<file path="src/rtl/line_fetch_scheduler_if.sv">
// Mover job interface between the line fetch scheduler and the AXI data mover.
//
// Handshake (level based, not valid/ready):
//   en         - scheduler holds high while a job is offered; src_addr,
//                dest_addr and length are stable for as long as en is high.
//   done       - mover status: high = idle/complete, low = job in progress.
//                A job counts as taken once done is seen low while en is high.
//                The job is finished once done returns high.
//
// Ports:
//   src_addr   - job source byte address (framebuffer)
//   dest_addr  - job destination byte address (line buffer)
//   length     - job length in bytes
interface line_fetch_scheduler_if #(
  parameter int ADDR_WIDTH = 64
);
  logic                  en;
  logic [ADDR_WIDTH-1:0] src_addr;
  logic [ADDR_WIDTH-1:0] dest_addr;
  logic [ADDR_WIDTH-1:0] length;
  logic                  done;

  modport master (output en, src_addr, dest_addr, length, input done);
  modport slave  (input en, src_addr, dest_addr, length, output done);
endinterface

</file>
<file path="src/rtl/line_fetch_scheduler.sv">
// line_fetch_scheduler
// Takes one line request per scanline and works out the framebuffer source
// address. It splits the line into mover jobs of at most CHUNK_BYTES and
// alternates lines between the two line-buffer halves.
//
// Ports:
//   aclk, aresetn    - clock, asynchronous active-low reset
//   enable           - scheduler enable (level)
//   cfg_base/bpl/line_bytes/height - frame geometry, sampled on line acceptance
//   frame_start      - pulse, restart at line 0 (deferred while a line is in flight)
//   line_req         - pulse, fetch the next line
//   mover            - job interface to the data mover (master side)
//   busy             - a line fetch is in progress
//   line_ready       - pulse, line fully written (or an empty/out-of-frame request)
//   line_buf         - half of the last completed line
//   underrun         - sticky, a line_req was dropped; cleared by underrun_clr
//   dbg_state        - current FSM state
module line_fetch_scheduler #(
  parameter int ADDR_WIDTH  = 64,
  parameter int CHUNK_BYTES = 512,
  parameter int BUF_OFFSET  = 16384
) (
  input  logic        aclk,
  input  logic        aresetn,
  input  logic        enable,
  input  logic [63:0] cfg_base,
  input  logic [13:0] cfg_bpl,
  input  logic [14:0] cfg_line_bytes,
  input  logic [11:0] cfg_height,
  input  logic        frame_start,
  input  logic        line_req,
  line_fetch_scheduler_if.master mover,
  output logic        busy,
  output logic        line_ready,
  output logic        line_buf,
  output logic        underrun,
  input  logic        underrun_clr,
  output logic [1:0]  dbg_state
);

  typedef enum logic [1:0] {S_IDLE, S_ISSUE, S_WAIT, S_DONE} state_t;

  localparam logic [14:0] CHUNK_LEN = 15'(CHUNK_BYTES);

  state_t                state_q, state_d;
  logic [63:0]           line_addr_q;
  logic [11:0]           line_idx_q;
  logic                  buf_sel_q;
  logic                  cur_buf_q;
  logic [14:0]           rem_q;
  logic [ADDR_WIDTH-1:0] src_q, dst_q;
  logic                  pend_q;
  logic                  line_ready_q, line_buf_q, underrun_q;

  logic        idle_restart, accept, drop, fetch_ok, cancel, last_chunk;
  logic [63:0] eff_addr;
  logic [11:0] eff_idx;
  logic        eff_buf;
  logic [14:0] chunk_len, rem_after;

  // A restart (new or deferred) takes effect before a same-cycle request.
  assign idle_restart = (state_q == S_IDLE) && (frame_start || pend_q);
  assign eff_addr     = idle_restart ? cfg_base : line_addr_q;
  assign eff_idx      = idle_restart ? 12'd0 : line_idx_q;
  assign eff_buf      = idle_restart ? 1'b0 : buf_sel_q;
  assign fetch_ok     = (eff_idx < cfg_height) && (cfg_line_bytes != 15'd0);
  assign accept       = (state_q == S_IDLE) && enable && line_req;
  assign drop         = (state_q != S_IDLE) && enable && line_req;

  assign chunk_len  = (rem_q > CHUNK_LEN) ? CHUNK_LEN : rem_q;
  assign rem_after  = rem_q - chunk_len;
  assign last_chunk = (rem_after == 15'd0);
  // Remaining chunks are abandoned at a chunk boundary when a restart is
  // pending or the scheduler is disabled; the chunk in flight always finishes.
  assign cancel     = pend_q || frame_start || !enable;

  always_comb begin
    state_d = state_q;
    case (state_q)
      S_IDLE:  if (accept && fetch_ok) state_d = S_ISSUE;
      S_ISSUE: if (!mover.done) state_d = S_WAIT;
      S_WAIT: begin
        if (mover.done) begin
          if (cancel)          state_d = S_IDLE;
          else if (last_chunk) state_d = S_DONE;
          else                 state_d = S_ISSUE;
        end
      end
      S_DONE:  state_d = S_IDLE;
      default: state_d = S_IDLE;
    endcase
  end

  always_ff @(posedge aclk or negedge aresetn) begin
    if (!aresetn) begin
      state_q      <= S_IDLE;
      line_addr_q  <= '0;
      line_idx_q   <= '0;
      buf_sel_q    <= 1'b0;
      cur_buf_q    <= 1'b0;
      rem_q        <= '0;
      src_q        <= '0;
      dst_q        <= '0;
      pend_q       <= 1'b0;
      line_ready_q <= 1'b0;
      line_buf_q   <= 1'b0;
      underrun_q   <= 1'b0;
    end else begin
      state_q      <= state_d;
      line_ready_q <= 1'b0;

      if (state_q == S_IDLE) begin
        if (idle_restart) begin
          line_addr_q <= cfg_base;
          line_idx_q  <= '0;
          buf_sel_q   <= 1'b0;
          pend_q      <= 1'b0;
        end
        if (accept) begin
          if (fetch_ok) begin
            src_q       <= ADDR_WIDTH'(eff_addr);
            dst_q       <= eff_buf ? ADDR_WIDTH'(BUF_OFFSET) : '0;
            rem_q       <= cfg_line_bytes;
            cur_buf_q   <= eff_buf;
            line_addr_q <= eff_addr + 64'(cfg_bpl);
            line_idx_q  <= eff_idx + 12'd1;
            buf_sel_q   <= ~eff_buf;
          end else begin
            // Empty or out-of-frame line: acknowledge without a mover job.
            line_ready_q <= 1'b1;
          end
        end
      end else begin
        if (frame_start) pend_q <= 1'b1;
        // A dropped line still consumes its address and half so later
        // lines land where the display expects them.
        if (drop && (line_idx_q < cfg_height) && (cfg_line_bytes != 15'd0)) begin
          line_addr_q <= line_addr_q + 64'(cfg_bpl);
          line_idx_q  <= line_idx_q + 12'd1;
          buf_sel_q   <= ~buf_sel_q;
        end
      end

      if ((state_q == S_WAIT) && mover.done && !cancel) begin
        src_q <= src_q + ADDR_WIDTH'(chunk_len);
        dst_q <= dst_q + ADDR_WIDTH'(chunk_len);
        rem_q <= rem_after;
        if (last_chunk) begin
          line_ready_q <= 1'b1;
          line_buf_q   <= cur_buf_q;
        end
      end

      if (drop)              underrun_q <= 1'b1;
      else if (underrun_clr) underrun_q <= 1'b0;
    end
  end

  assign mover.en        = (state_q == S_ISSUE);
  assign mover.src_addr  = src_q;
  assign mover.dest_addr = dst_q;
  assign mover.length    = ADDR_WIDTH'(chunk_len);
  assign busy            = (state_q != S_IDLE);
  assign line_ready      = line_ready_q;
  assign line_buf        = line_buf_q;
  assign underrun        = underrun_q;
  assign dbg_state       = state_q;

endmodule

</file>
<file path="src/flat_wrapper.sv">
// flat-port wrapper written by rule: the top's interface ports become plain ports
module line_fetch_scheduler_flat 
#(
  parameter int ADDR_WIDTH  = 64,
  parameter int CHUNK_BYTES = 512,
  parameter int BUF_OFFSET  = 16384
)
  (aclk, aresetn, enable, cfg_base, cfg_bpl, cfg_line_bytes, cfg_height, frame_start, line_req, busy, line_ready, line_buf, underrun, underrun_clr, dbg_state, mover_en, mover_src_addr, mover_dest_addr, mover_length, mover_done);
  line_fetch_scheduler_if #(.ADDR_WIDTH(ADDR_WIDTH)) mover_i ();
  input  logic aclk;
  input  logic aresetn;
  input  logic enable;
  input  logic [63:0] cfg_base;
  input  logic [13:0] cfg_bpl;
  input  logic [14:0] cfg_line_bytes;
  input  logic [11:0] cfg_height;
  input  logic frame_start;
  input  logic line_req;
  output logic busy;
  output logic line_ready;
  output logic line_buf;
  output logic underrun;
  input  logic underrun_clr;
  output logic [1:0] dbg_state;
  output wire logic [$bits(mover_i.en)-1:0] mover_en;
  output wire logic [$bits(mover_i.src_addr)-1:0] mover_src_addr;
  output wire logic [$bits(mover_i.dest_addr)-1:0] mover_dest_addr;
  output wire logic [$bits(mover_i.length)-1:0] mover_length;
  input wire logic [$bits(mover_i.done)-1:0] mover_done;
  assign mover_en = mover_i.en;
  assign mover_src_addr = mover_i.src_addr;
  assign mover_dest_addr = mover_i.dest_addr;
  assign mover_length = mover_i.length;
  assign mover_i.done = mover_done;
  line_fetch_scheduler #(.ADDR_WIDTH(ADDR_WIDTH), .CHUNK_BYTES(CHUNK_BYTES), .BUF_OFFSET(BUF_OFFSET)) u_core (.aclk(aclk), .aresetn(aresetn), .enable(enable), .cfg_base(cfg_base), .cfg_bpl(cfg_bpl), .cfg_line_bytes(cfg_line_bytes), .cfg_height(cfg_height), .frame_start(frame_start), .line_req(line_req), .mover(mover_i), .busy(busy), .line_ready(line_ready), .line_buf(line_buf), .underrun(underrun), .underrun_clr(underrun_clr), .dbg_state(dbg_state));
endmodule
</file>
<file path="config.mk">
export PLATFORM = ihp-sg13g2
export DESIGN_NAME = line_fetch_scheduler_flat
export DESIGN_NICKNAME = d
export VERILOG_FILES = /design/src/rtl/line_fetch_scheduler_if.sv /design/src/rtl/line_fetch_scheduler.sv /design/src/flat_wrapper.sv
export SDC_FILE = /design/constraint.sdc
export NUM_CORES = 1
export LEC_CHECK = 0
export BUFFER_PORTS_ARGS = -buffer_cell sg13g2_buf_2
export CAP_MARGIN = 20
export CORE_MARGIN = 20
export CORE_UTILIZATION = 45
export DETAILED_ROUTE_END_ITERATION = 10
export HOLD_SLACK_MARGIN = 0.08
export PLACE_DENSITY = 0.68
export SYNTH_ARGS = -nofsm -noshare
export SYNTH_HDL_FRONTEND = slang
export SYNTH_SLANG_ARGS = --single-unit
</file>
<file path="constraint.sdc">
create_clock -name aclk -period 2.3 [get_ports aclk]
set_input_delay 0.115 -clock aclk [delete_from_list [all_inputs] [get_ports aclk]]
set_output_delay 0.115 -clock aclk [all_outputs]
set_load 0.05 [all_outputs]
</file>
==> impl_results.md, run 1 <==
- Status: finished with violations
- Violations in the final reports: setup timing
- Clock power frac: a little under a fifth
- Longest Clk Path Bufs: 3
- Yosys cell types: 37
- Synth Instances: 2568
- DRT iter0 DRCs: around 1300
- Placed standard-cell area: around 0.036 mm^2
- Actual slew at the worst max-slew pin: between 0.3 and 0.4 ns
- Buffers on Ports: between 200 and 300
- I/O Pins: 311
- Gpl congestion: between 0.5 and 0.6
- Fin. Hold Viols: 0
- Routed Antenna Nets: 0
- Final setup fails: 23
- Initial antenna violation count: 0
- Cell area after layout: around 0.040 mm^2
- Critical path fanouts, max: 5
- Crit end category: flip-flop
- Sw power: 7.130 mW
- Leak: roughly 2300 nW
- Largest net degree at the start of global routing: 9
- Pwr dens: ~500 mW/mm^2
- Crit path launch type: flip-flop
- Max-fanout violation count: 0
- Worst hold path type: in -> reg
- Core Util, Final: about 54%
- Final period util: 111.3%
- Pins Over Slew Limit: 0
- Internal power: 12.51 mW
- Nets: roughly 3100
- Wirelength per Cell: 31.04 um
- Switching share of total power: a little over a third
- Sequential power share: between 40% and 50%
- CP arrival: approximately 2.7 ns
- RSZ-0062 raised after global routing: yes
- Worst path required time: about 2.5 ns
- Slew HR: 85.00%
- CTS Buf Count: 38
- Root Driver: buf_8
- #FFs+latches synth: 227
- Setup CP Type: reg -> reg
- Share of layout cells above drive strength 1: between 10% and 20%
- Slowest CP cell: dfrbpq_2
- DRT Wirelength: 93.40 mm
- Post-synth top flop: dfrbpq_1
- Crit path largest cell delay: 0.18 ns
- YS warnings: 1
- CTS tree: done
- # rows: 71
- HPWL after detailed placement: between 70 and 80 mm
- Final setup margin: -0.2609 ns
- Seq/Total Area, Yosys: between 30% and 40%
- Synth top cells by count: 331 x buf_1, 247 x o21ai_1, 241 x nand2_1, 227 x dfrbpq_1, 190 x nand3_1
- Vias in the first global route: approximately 19000
- Largest cells by area after synthesis: dfrbpq_1 33%, buf_1 7.2%, o21ai_1 6.7%
- Cell mode on critical path: buf_1
- Worst Skew: between 0.015 and 0.02 ns
- Total die area: between 0.09 and 0.1 mm^2
- DRC: 0
- Critical path origin: u_core.dbg_state[0]
- Initial Utilization: a little under half
- Global Route Usage Sum: between 10% and 20%
- Max frequency: 0.3905 GHz
- GR Overflow Total: 0
- Via count: 19880
- Total power: just under 20 mW
- Clock transition at path regs: about 0.030 ns
- Clock Latency Late Sink: 0.31 ns
- # clock sinks: between 200 and 250
- H-tree Lvls: 3
- Period minus WS final: 2.561 ns
- Largest area contributor in the netlist: dfrbpq_1
- First-pass GRT wire length: between 100 and 150 mm
- Core Box Area: 0.07291 mm^2
- Vias per inst: about 6.6
- Pre-antenna DRT Iters: 5
- VDD IR-drop max: 6043 uV
- Reg-to-reg startpoint: u_core.dbg_state[0]
- Area grow syn2layout: 18.95%
- Die X: about 310 um
- Die height: 312.1 um
- Top cell type's share of synthesized area: approximately 33%
- N_diodes: 0
- Hold WS: between 0.1 and 0.15 ns
- Tap Cells: 0
- Leading cell type by number of instances after synthesis: buf_1
- Max cap viols: 0
- Avg Cell Area, Syn: 12.98 um^2
- Combinational power share: approximately 40%
- Min-delay src: enable
- Syn Std Cell Area: ~0.033 mm^2
- Setup tns final: -1.875 ns
-- cell families (layout without fill, tap and decap cells) --
family	Yosys count	in the layout	share of synthesized area, %
and+or+nand+nor	1068	1068	29.07
DFF	227	227	33.37
xor gates and xnor gates	109	109	4.748
other	1	54	0.02178
muxes	72	72	3.926
AOI/OAI and AO/OA	550	550	16.65
buffers and inverters	541	929	12.22
-- cells in the final DEF (no fill, tap or decap), drive strengths merged, types with 18 or more instances in the layout --
master,netlist,layout
a21o,44,44
a21oi,135,135
a221oi,47,47
a22oi,77,77
and2,80,80
and3,49,49
and4,20,20
buf,404,773
dfrbpq,227,227
dlygate4sd3,0,19
inv,137,137
mux2,72,72
nand2,241,241
nand2b,37,37
nand3,190,190
nand3b,23,23
nand4,74,74
nor2,168,168
nor2b,33,33
nor3,76,76
nor4,36,36
o21ai,247,247
or2,18,18
tielo,1,54
xnor2,57,57
xor2,52,52
-- metrics by stage --
step | setup slack, ns | cells
3_3_place_gp | -0.01474 | 2842
5_1_grt | -0.3759 | 3009
6_report | -0.2609 | 3009
2_1_floorplan | 0.01687 | 2621
4_1_cts | -0.006239 | 2922
3_5_place_dp | -0.06337 | 2842
-- path summary, 6_finish.rpt --
kind / end / slack (ns) / depth (start not counted)
setup / recovery: u_core.line_addr_q[17] / -0.26 / 31
hold reg to reg: u_core.mover.dest_addr[21] / 0.29 / 1
min in group asynchronous: u_core.mover.src_addr[1] / 0.28 / 2
setup reg to reg: u_core.line_addr_q[17] / -0.26 / 31
hold / removal: u_core.dbg_state[1] / 0.11 / 4
max in group asynchronous: u_core.rem_q[9] / 1.40 / 4
-- timing repair --
action / in CTS / in global routing
endpoints found under the hold margin: 20 / 0
resized for setup: 14 / 153
pin swaps: 8 / 79
hold buffers: 19 / 0
setup endpoints to repair: 27 / 157
setup buffers: 19 / 91
cloned: 0 / 0
-- layout make-up --
type                       instances  area, um^2
sequential                       227       11150
inverter                         137       765.7
tie                               54       391.9
fill                            4174       33270
timing repair buffer             750        7078
multi-input combinational       1799       18550
clock buffer                      42        1709
-- state kept, by name, summed over array words and instances, names as in the netlist --
| signal | count |
|---|---|
| u_core.buf_sel_q | 1 |
| u_core.cur_buf_q | 1 |
| u_core.dbg_state | 2 |
| u_core.line_addr_q | 64 |
| u_core.line_buf | 1 |
| u_core.line_idx_q | 12 |
| u_core.line_ready | 1 |
| u_core.mover.dest_addr | 64 |
| u_core.mover.src_addr | 64 |
| u_core.pend_q | 1 |
| u_core.rem_q | 15 |
| u_core.underrun | 1 |
-- worst max-delay path, delay by kind of cell (launching register included) --
family,cells,cell delay (ns)
and+or+nand+nor,2,0.21
buffers and inverters,28,1.97
DFF,1,0.18
AOI/OAI and AO/OA,1,0.04
-- routing by layer --
| layer | track usage (%) | wire length (um) | vias up |
|---|---|---|---|
| Metal3 | 19.75 | 43150 | 945 |
| Metal1 | - | - | 9724 |
| Metal4 | 0.2743 | 5930 | 10 |
| Metal5 | 0 | 49 | - |
| Metal2 | 27.67 | 44270 | 9202 |
-- power by group through the flow --
stage / Clock (mW) / Combinational [mW] / Sequential [mW]
after global routing: 3.81 / 8.51 / 8.18
final: 3.65 / 7.93 / 8.06
after global placement: 0 / 7.09 / 7.99
after CTS: 3.67 / 7.32 / 8.01
after floorplan: 0 / 4.69 / 8.32
after detailed placement: 0 / 7.20 / 8.04
(Power assumes the default switching activity.)
==> run 2: changes to the inputs <==
- CORE_ASPECT_RATIO: not set -> 0.7
==> run 2 against run 1 <==
Effect of this change: the flow still finishes with violations (setup timing); setup slack better by 0.22 ns; non-clock buffer count is 15 higher; clock power grew 9.0%; worst hold slack improved by 0.0021 ns; clock-buffer cell count did not move; utilization grew 0.34 points; final area barely moved; critical path depth decreased by 16; total power rose by 0.93%; routed wire length decreased by 0.12%; clock skew shrank 0.0071 ns; register-to-register slack improved by 0.22 ns; critical path type unchanged; largest power group unchanged.
==> impl_results.md, run 2 (same netlist as run 1, synthesis figures left out) <==
- VDD IR-drop max: around 17000 uV
- CTS tree: done
- RSZ-0062 raised after global routing: yes
- Die height: 267.7 um
- Final period util: 101.8%
- # clock sinks: between 200 and 250
- Buffers on Ports: roughly 260
- Max-fanout violation count: 0
- Cell area after layout: a little under 0.04 mm^2
- Worst path required time: roughly 2.4 ns
- First-pass GRT wire length: 137.2 mm
- DRT Wirelength: roughly 93 mm
- H-tree Lvls: 3
- CP arrival: 2.48 ns
- Fin. Hold Viols: 0
- Gpl congestion: roughly 0.52
- Pre-antenna DRT Iters: 5
- Status: finished with violations
- Nets: between 3000 and 4000
- Critical path fanouts, max: 8
- Vias per inst: between 6 and 7
- Worst Skew: around 0.0080 ns
- Pins Over Slew Limit: 0
- Core Box Area: around 0.072 mm^2
- Violations in the final reports: setup timing
- Final setup fails: 2
- I/O Pins: between 300 and 400
- Slew HR: 85.15%
- Root Driver: buf_16
- Commonest non-fill, non-tap cells in the layout: 364 x buf_1, 336 x buf_2, 247 x o21ai_1
- Worst hold path type: in -> reg
- Pwr dens: between 500 and 600 mW/mm^2
- Area grow syn2layout: 18.97%
- Area of the multi-input gates: 0.01842 mm^2
- Initial Utilization: about 46%
- Max cap viols: 0
- Final setup margin: -0.04128 ns
- Global Route Usage Sum: between 10% and 20%
- Max frequency: about 0.43 GHz
- Period minus WS final: 2.341 ns
- Placed standard-cell area: ~0.036 mm^2
- Crit end category: flip-flop
- Largest net degree at the start of global routing: 9
- Leak: 2279 nW
- Share of layout cells above drive strength 1: roughly 17%
- Total power: 19.83 mW
- N_diodes: 0
- Register area: 0.01115 mm^2
- Tap Cells: 0
- Wirelength per Cell: ~31 um
- Commonest non-fill, non-tap cell in the layout: buf_1
- # rows: a little under 60
- Initial antenna violation count: 0
- Hold WS: around 0.12 ns
- Clock Latency Late Sink: around 0.27 ns
- DRC: 0
- CTS Buf Count: 38
- Vias in the first global route: 19140
- Routed Antenna Nets: 0
- Via count: roughly 20000
- Fillers: roughly 4100
- Die X: approximately 370 um
- Actual slew at the worst max-slew pin: ~0.37 ns
- Clock transition at path regs: about 0.02 ns
- Longest Clk Path Bufs: 3
- Total die area: slightly below 0.1 mm^2
- Crit path launch type: flip-flop
- Core Util, Final: between 50% and 60%
- HPWL after detailed placement: approximately 75 mm
- DRT iter0 DRCs: approximately 1500
- GR Overflow Total: 0
- Setup CP Type: reg -> reg
==> run 2: cell types whose count changed in the layout (fill, tap and decap cells not counted), sizes merged <==
| cell | delta |
|---|---|
| buf | +18 |
| dlygate4sd3 | -3 |
==> run 2: routing by layer <==
metal	track usage (%)	up-vias	routed length, um
Metal5	0	-	45
Metal4	0.8035	12	6052
Metal3	18.41	900	39450
Metal2	29.21	9355	47740
Metal1	-	9739	-
==> run 2: repair_timing <==
| action | CTS | global route |
|---|---|---|
| hold buffers | 16 | 0 |
| endpoints found under the setup margin | 34 | 168 |
| pin swaps | 4 | 64 |
| setup buffers | 3 | 58 |
| endpoints found under the hold margin | 16 | 0 |
| cloned | 0 | 0 |
| gates resized for setup | 10 | 109 |
==> run 2: where the power goes <==
| part | internal (mW) | switching (mW) |
|---|---|---|
| Combinational | 2.99 | 4.80 |
| Clock | 2.66 | 1.32 |
| Sequential | 7.07 | 0.984 |
==> run 2: path summary, 6_finish.rpt <==
kind	from	end	slack, ns	cells after the start
setup / recovery	u_core.dbg_state[1]	u_core.line_addr_q[58]	-0.04	15
min in group asynchronous	aresetn	u_core.line_addr_q[13]	0.15	1
hold / removal	mover_done	u_core.dbg_state[1]	0.12	3
max in group asynchronous	aresetn	u_core.mover.src_addr[36]	1.37	4
hold reg to reg	u_core.mover.dest_addr[21]	u_core.mover.dest_addr[21]	0.30	1
setup reg to reg	u_core.dbg_state[1]	u_core.line_addr_q[58]	-0.04	15
==> run 2: layout make-up <==
class / instances / area share, %
multi-input combinational: 1799 / 46.47
sequential: 227 / 28.13
timing repair buffer: 765 / 17.68
clock buffer: 42 / 4.805
inverter: 137 / 1.931
tie: 54 / 0.9885
==> run 2: worst max-delay path, stage by stage (launching register included) <==
cell	delay, ns
dfrbpq_2	0.18
nor2_2	0.09
buf_16	0.10
inv_8	0.02
nor2_2	0.09
buf_8	0.12
mux2_1	0.12
nand4_1	0.15
nand3b_1	0.20
nand3b_1	0.20
or4_1	0.30
nor4_2	0.21
buf_2	0.14
xor2_1	0.12
a22oi_1	0.09
o21ai_1	0.05
==> run 2: through the flow <==
stage / TNS, ns / cells / setup WS (ns)
finish: -0.05098 / 3024 / -0.04128
global route: -2.265 / 3024 / -0.1420
CTS: 0 / 2967 / 0.002424
detailed placement: -0.6004 / 2906 / -0.08110
global placement: 0 / 2906 / 0.01544
floorplan: 0 / 2621 / 0.01687
==> run 3: changes to the inputs <==
- PLACE_DENSITY: 0.68 -> 0.71
==> run 3 against run 2 <==
Effect of this change: the run still ends with setup timing unresolved; global-route usage barely moved; setup slack lost 0.075 ns; largest power group unchanged; clock power about the same; flip-flop and latch count stayed put; die area stayed put; clock-buffer cell count unchanged; critical endpoint is now u_core.line_addr_q[49]; register-to-register slack lost 0.08 ns; maximum frequency fell by 3.1%; critical path type unchanged; first-iteration DRC count up 8.2%; critical path depth unchanged; worst hold slack better by 0.043 ns; sequential power about the same; largest cell class unchanged.
==> impl_results.md, run 3 (same netlist as run 1, synthesis figures left out) <==
- Largest net degree at the start of global routing: 9
- VDD IR-drop max: 8935 uV
- Status: finished with violations
- Period minus WS final: 2.417 ns
- Gpl congestion: roughly 0.51
- Vias in the first global route: roughly 19000
- CTS tree: done
- Reg-to-reg startpoint: u_core.pend_q
- Register area: 0.01115 mm^2
- Max frequency: about 0.41 GHz
- CP arrival: between 2 and 3 ns
- DRT iter0 DRCs: between 1500 and 2000
- N_diodes: 0
- DRC: 0
- Wirelength per Cell: roughly 31 um
- Combinational power share: between 40% and 50%
- Routed length on Metal2: ~48 mm
- Longest Clk Path Bufs: 3
- Crit end category: flip-flop
- Critical-path cell list: buf_2 > nor2_2 > nor2_2 > buf_8 > mux2_1 > nand4_1 > nand3b_1 > nand3b_1 > buf_2 > nor4_2 > buf_2 > buf_1 > nand3_1 > xor2_1 > a221oi_1
- Cell area after layout: approximately 0.04 mm^2
- Pre-antenna DRT Iters: 5
- Violations in the final reports: setup timing
- Final period util: 105.1%
- Slowest CP cell: nand3b_1
- Actual slew at the worst max-slew pin: 0.5453 ns
- Clock Latency Late Sink: 0.26 ns
- Core Util, Final: roughly 55%
- Die height: between 200 and 300 um
- Worst path required time: around 2.4 ns
- Cell family with most CP delay: simple AND/OR/NAND/NOR gates
- CTS Buf Count: 38
- Leak: around 2300 nW
- Min-delay src: line_req
- Metal3 wire len: approximately 40 mm
- RSZ-0062 raised after global routing: yes
- Final setup fails: 15
- Worst hold path type: in -> reg
- # rows: approximately 60
- Setup CP Type: reg -> reg
- Placed standard-cell area: 0.03637 mm^2
- Commonest non-fill, non-tap cells in the layout: 361 x buf_1, 337 x buf_2, 247 x o21ai_1
- HPWL after detailed placement: roughly 75 mm
- Slew HR: about four fifths
- Cell mode on critical path: buf_2
- Die X: about 370 um
- Root Driver: buf_16
- Pwr dens: ~500 mW/mm^2
- Crit path largest cell delay: between 0.2 and 0.25 ns
- Routed Antenna Nets: 0
- Pins Over Slew Limit: 0
- I/O Pins: 311
- Area grow syn2layout: 20.53%
- Critical path fanouts, max: 5
- Via count: just over 20000
- Buffers on Ports: 256
- H-tree Lvls: 3
- Final setup margin: -0.1167 ns
- Global Route Usage Sum: between 10% and 20%
- Clock transition at path regs: 0.03 ns
- Crit path launch type: flip-flop
- GR Overflow Total: 0
- Place WS: -0.3139 ns
- Worst Skew: about 0.0091 ns
- Total die area: roughly 0.098 mm^2
- Commonest non-fill, non-tap cell in the layout: buf_1
- Metal4 wire length: 6.953 mm
- Vias per inst: 6.704
- Max-fanout violation count: 0
- Critical path origin: u_core.pend_q
- Internal power: ~13 mW
- Share of layout cells above drive strength 1: a little under a fifth
- # clock sinks: between 200 and 250
- Sequential power share: between 40% and 50%
- WP buf/inv: 5
- Sw power: about 7.2 mW
- Tap Cells: 0
- Setup tns final: -0.7744 ns
- DRT Wirelength: approximately 94 mm
- Initial antenna violation count: 0
- First-pass GRT wire length: between 100 and 150 mm
- Clock power frac: 19.8%
- Fin. Hold Viols: 0
- Initial Utilization: 45.99%
- Total power: around 20 mW
- Area of the multi-input gates: between 0.015 and 0.02 mm^2
- Switching share of total power: between 30% and 40%
- Fillers: just over 4000
- Nets: between 3000 and 4000
- Core Box Area: roughly 0.072 mm^2
- Max cap viols: 0
[run 3: cell types whose count changed in the layout (fill, tap and decap cells not counted), moves of 3 or more]
| cell | before | now |
|---|---|---|
| a21oi_1 | 127 | 122 |
| a21oi_2 | 8 | 13 |
| buf_1 | 364 | 361 |
| buf_4 | 18 | 25 |
| buf_8 | 28 | 37 |
| nand2_1 | 237 | 232 |
| nand2_2 | 4 | 9 |
| nor4_1 | 21 | 17 |
| nor4_2 | 15 | 19 |
[run 3: worst register-to-register path, stage by stage, from the launching register on]
cell and delay, ns:
dfrbpq_2 0.19, buf_2 0.08, nor2_2 0.13, nor2_2 0.10
buf_8 0.10, mux2_1 0.15, nand4_1 0.16, nand3b_1 0.22
nand3b_1 0.22, buf_2 0.15, nor4_2 0.18, buf_2 0.14
buf_1 0.08, nand3_1 0.11, xor2_1 0.13, a221oi_1 0.13
[run 3: cell type report]
cell class	instances	area share, %
inverter	137	1.911
timing repair buffer	782	18.47
clock buffer	42	4.743
multi-input combinational	1799	46.14
sequential	227	27.76
tie	54	0.9757
[run 3: worst paths after layout]
path	endpoint	slack [ns]	depth (start not counted)
max in group asynchronous	u_core.mover.src_addr[60]	1.47	4
worst min register to register	u_core.underrun	0.29	2
worst max register to register	u_core.line_addr_q[49]	-0.12	15
worst max-delay path	u_core.line_addr_q[49]	-0.12	15
worst min-delay path	u_core.underrun	0.16	3
min in group asynchronous	u_core.line_addr_q[1]	0.30	2
[run 3: metal layers]
layer / vias to the layer above / GRT usage, % / share of wire [%]
Metal1: 9782 / - / -
Metal3: 1097 / 17.88 / 41
Metal5: - / 0 / 0.066
Metal2: 9492 / 30.23 / 51
Metal4: 16 / 0.4898 / 7.4
[run 3: power groups by stage]
stage	clock network (mW)	registers (mW)	logic, mW
after floorplan	0	8.32	4.69
after global placement	0	8.01	7.17
after detailed placement	0	8.06	7.31
after CTS	3.99	8.03	7.44
after global routing	4.14	8.20	8.64
final	3.97	8.08	8.03
[run 3: stage by stage]
| step | hold WS, ns | std cells |
|---|---|---|
| 6_report | 0.1585 | 3041 |
| 5_1_grt | 0.1289 | 3041 |
| 3_3_place_gp | 0.2810 | 2898 |
| 4_1_cts | 0.1216 | 2975 |
| 2_1_floorplan | 0.2120 | 2621 |
| 3_5_place_dp | 0.2894 | 2899 |
[run 3: timing repair]
action	4_1_cts	5_1_grt
pin swaps	14	80
resized for setup	18	150
setup buffers	17	74
hold endpoints to repair	17	0
hold buffers	17	0
setup endpoints to repair	111	165
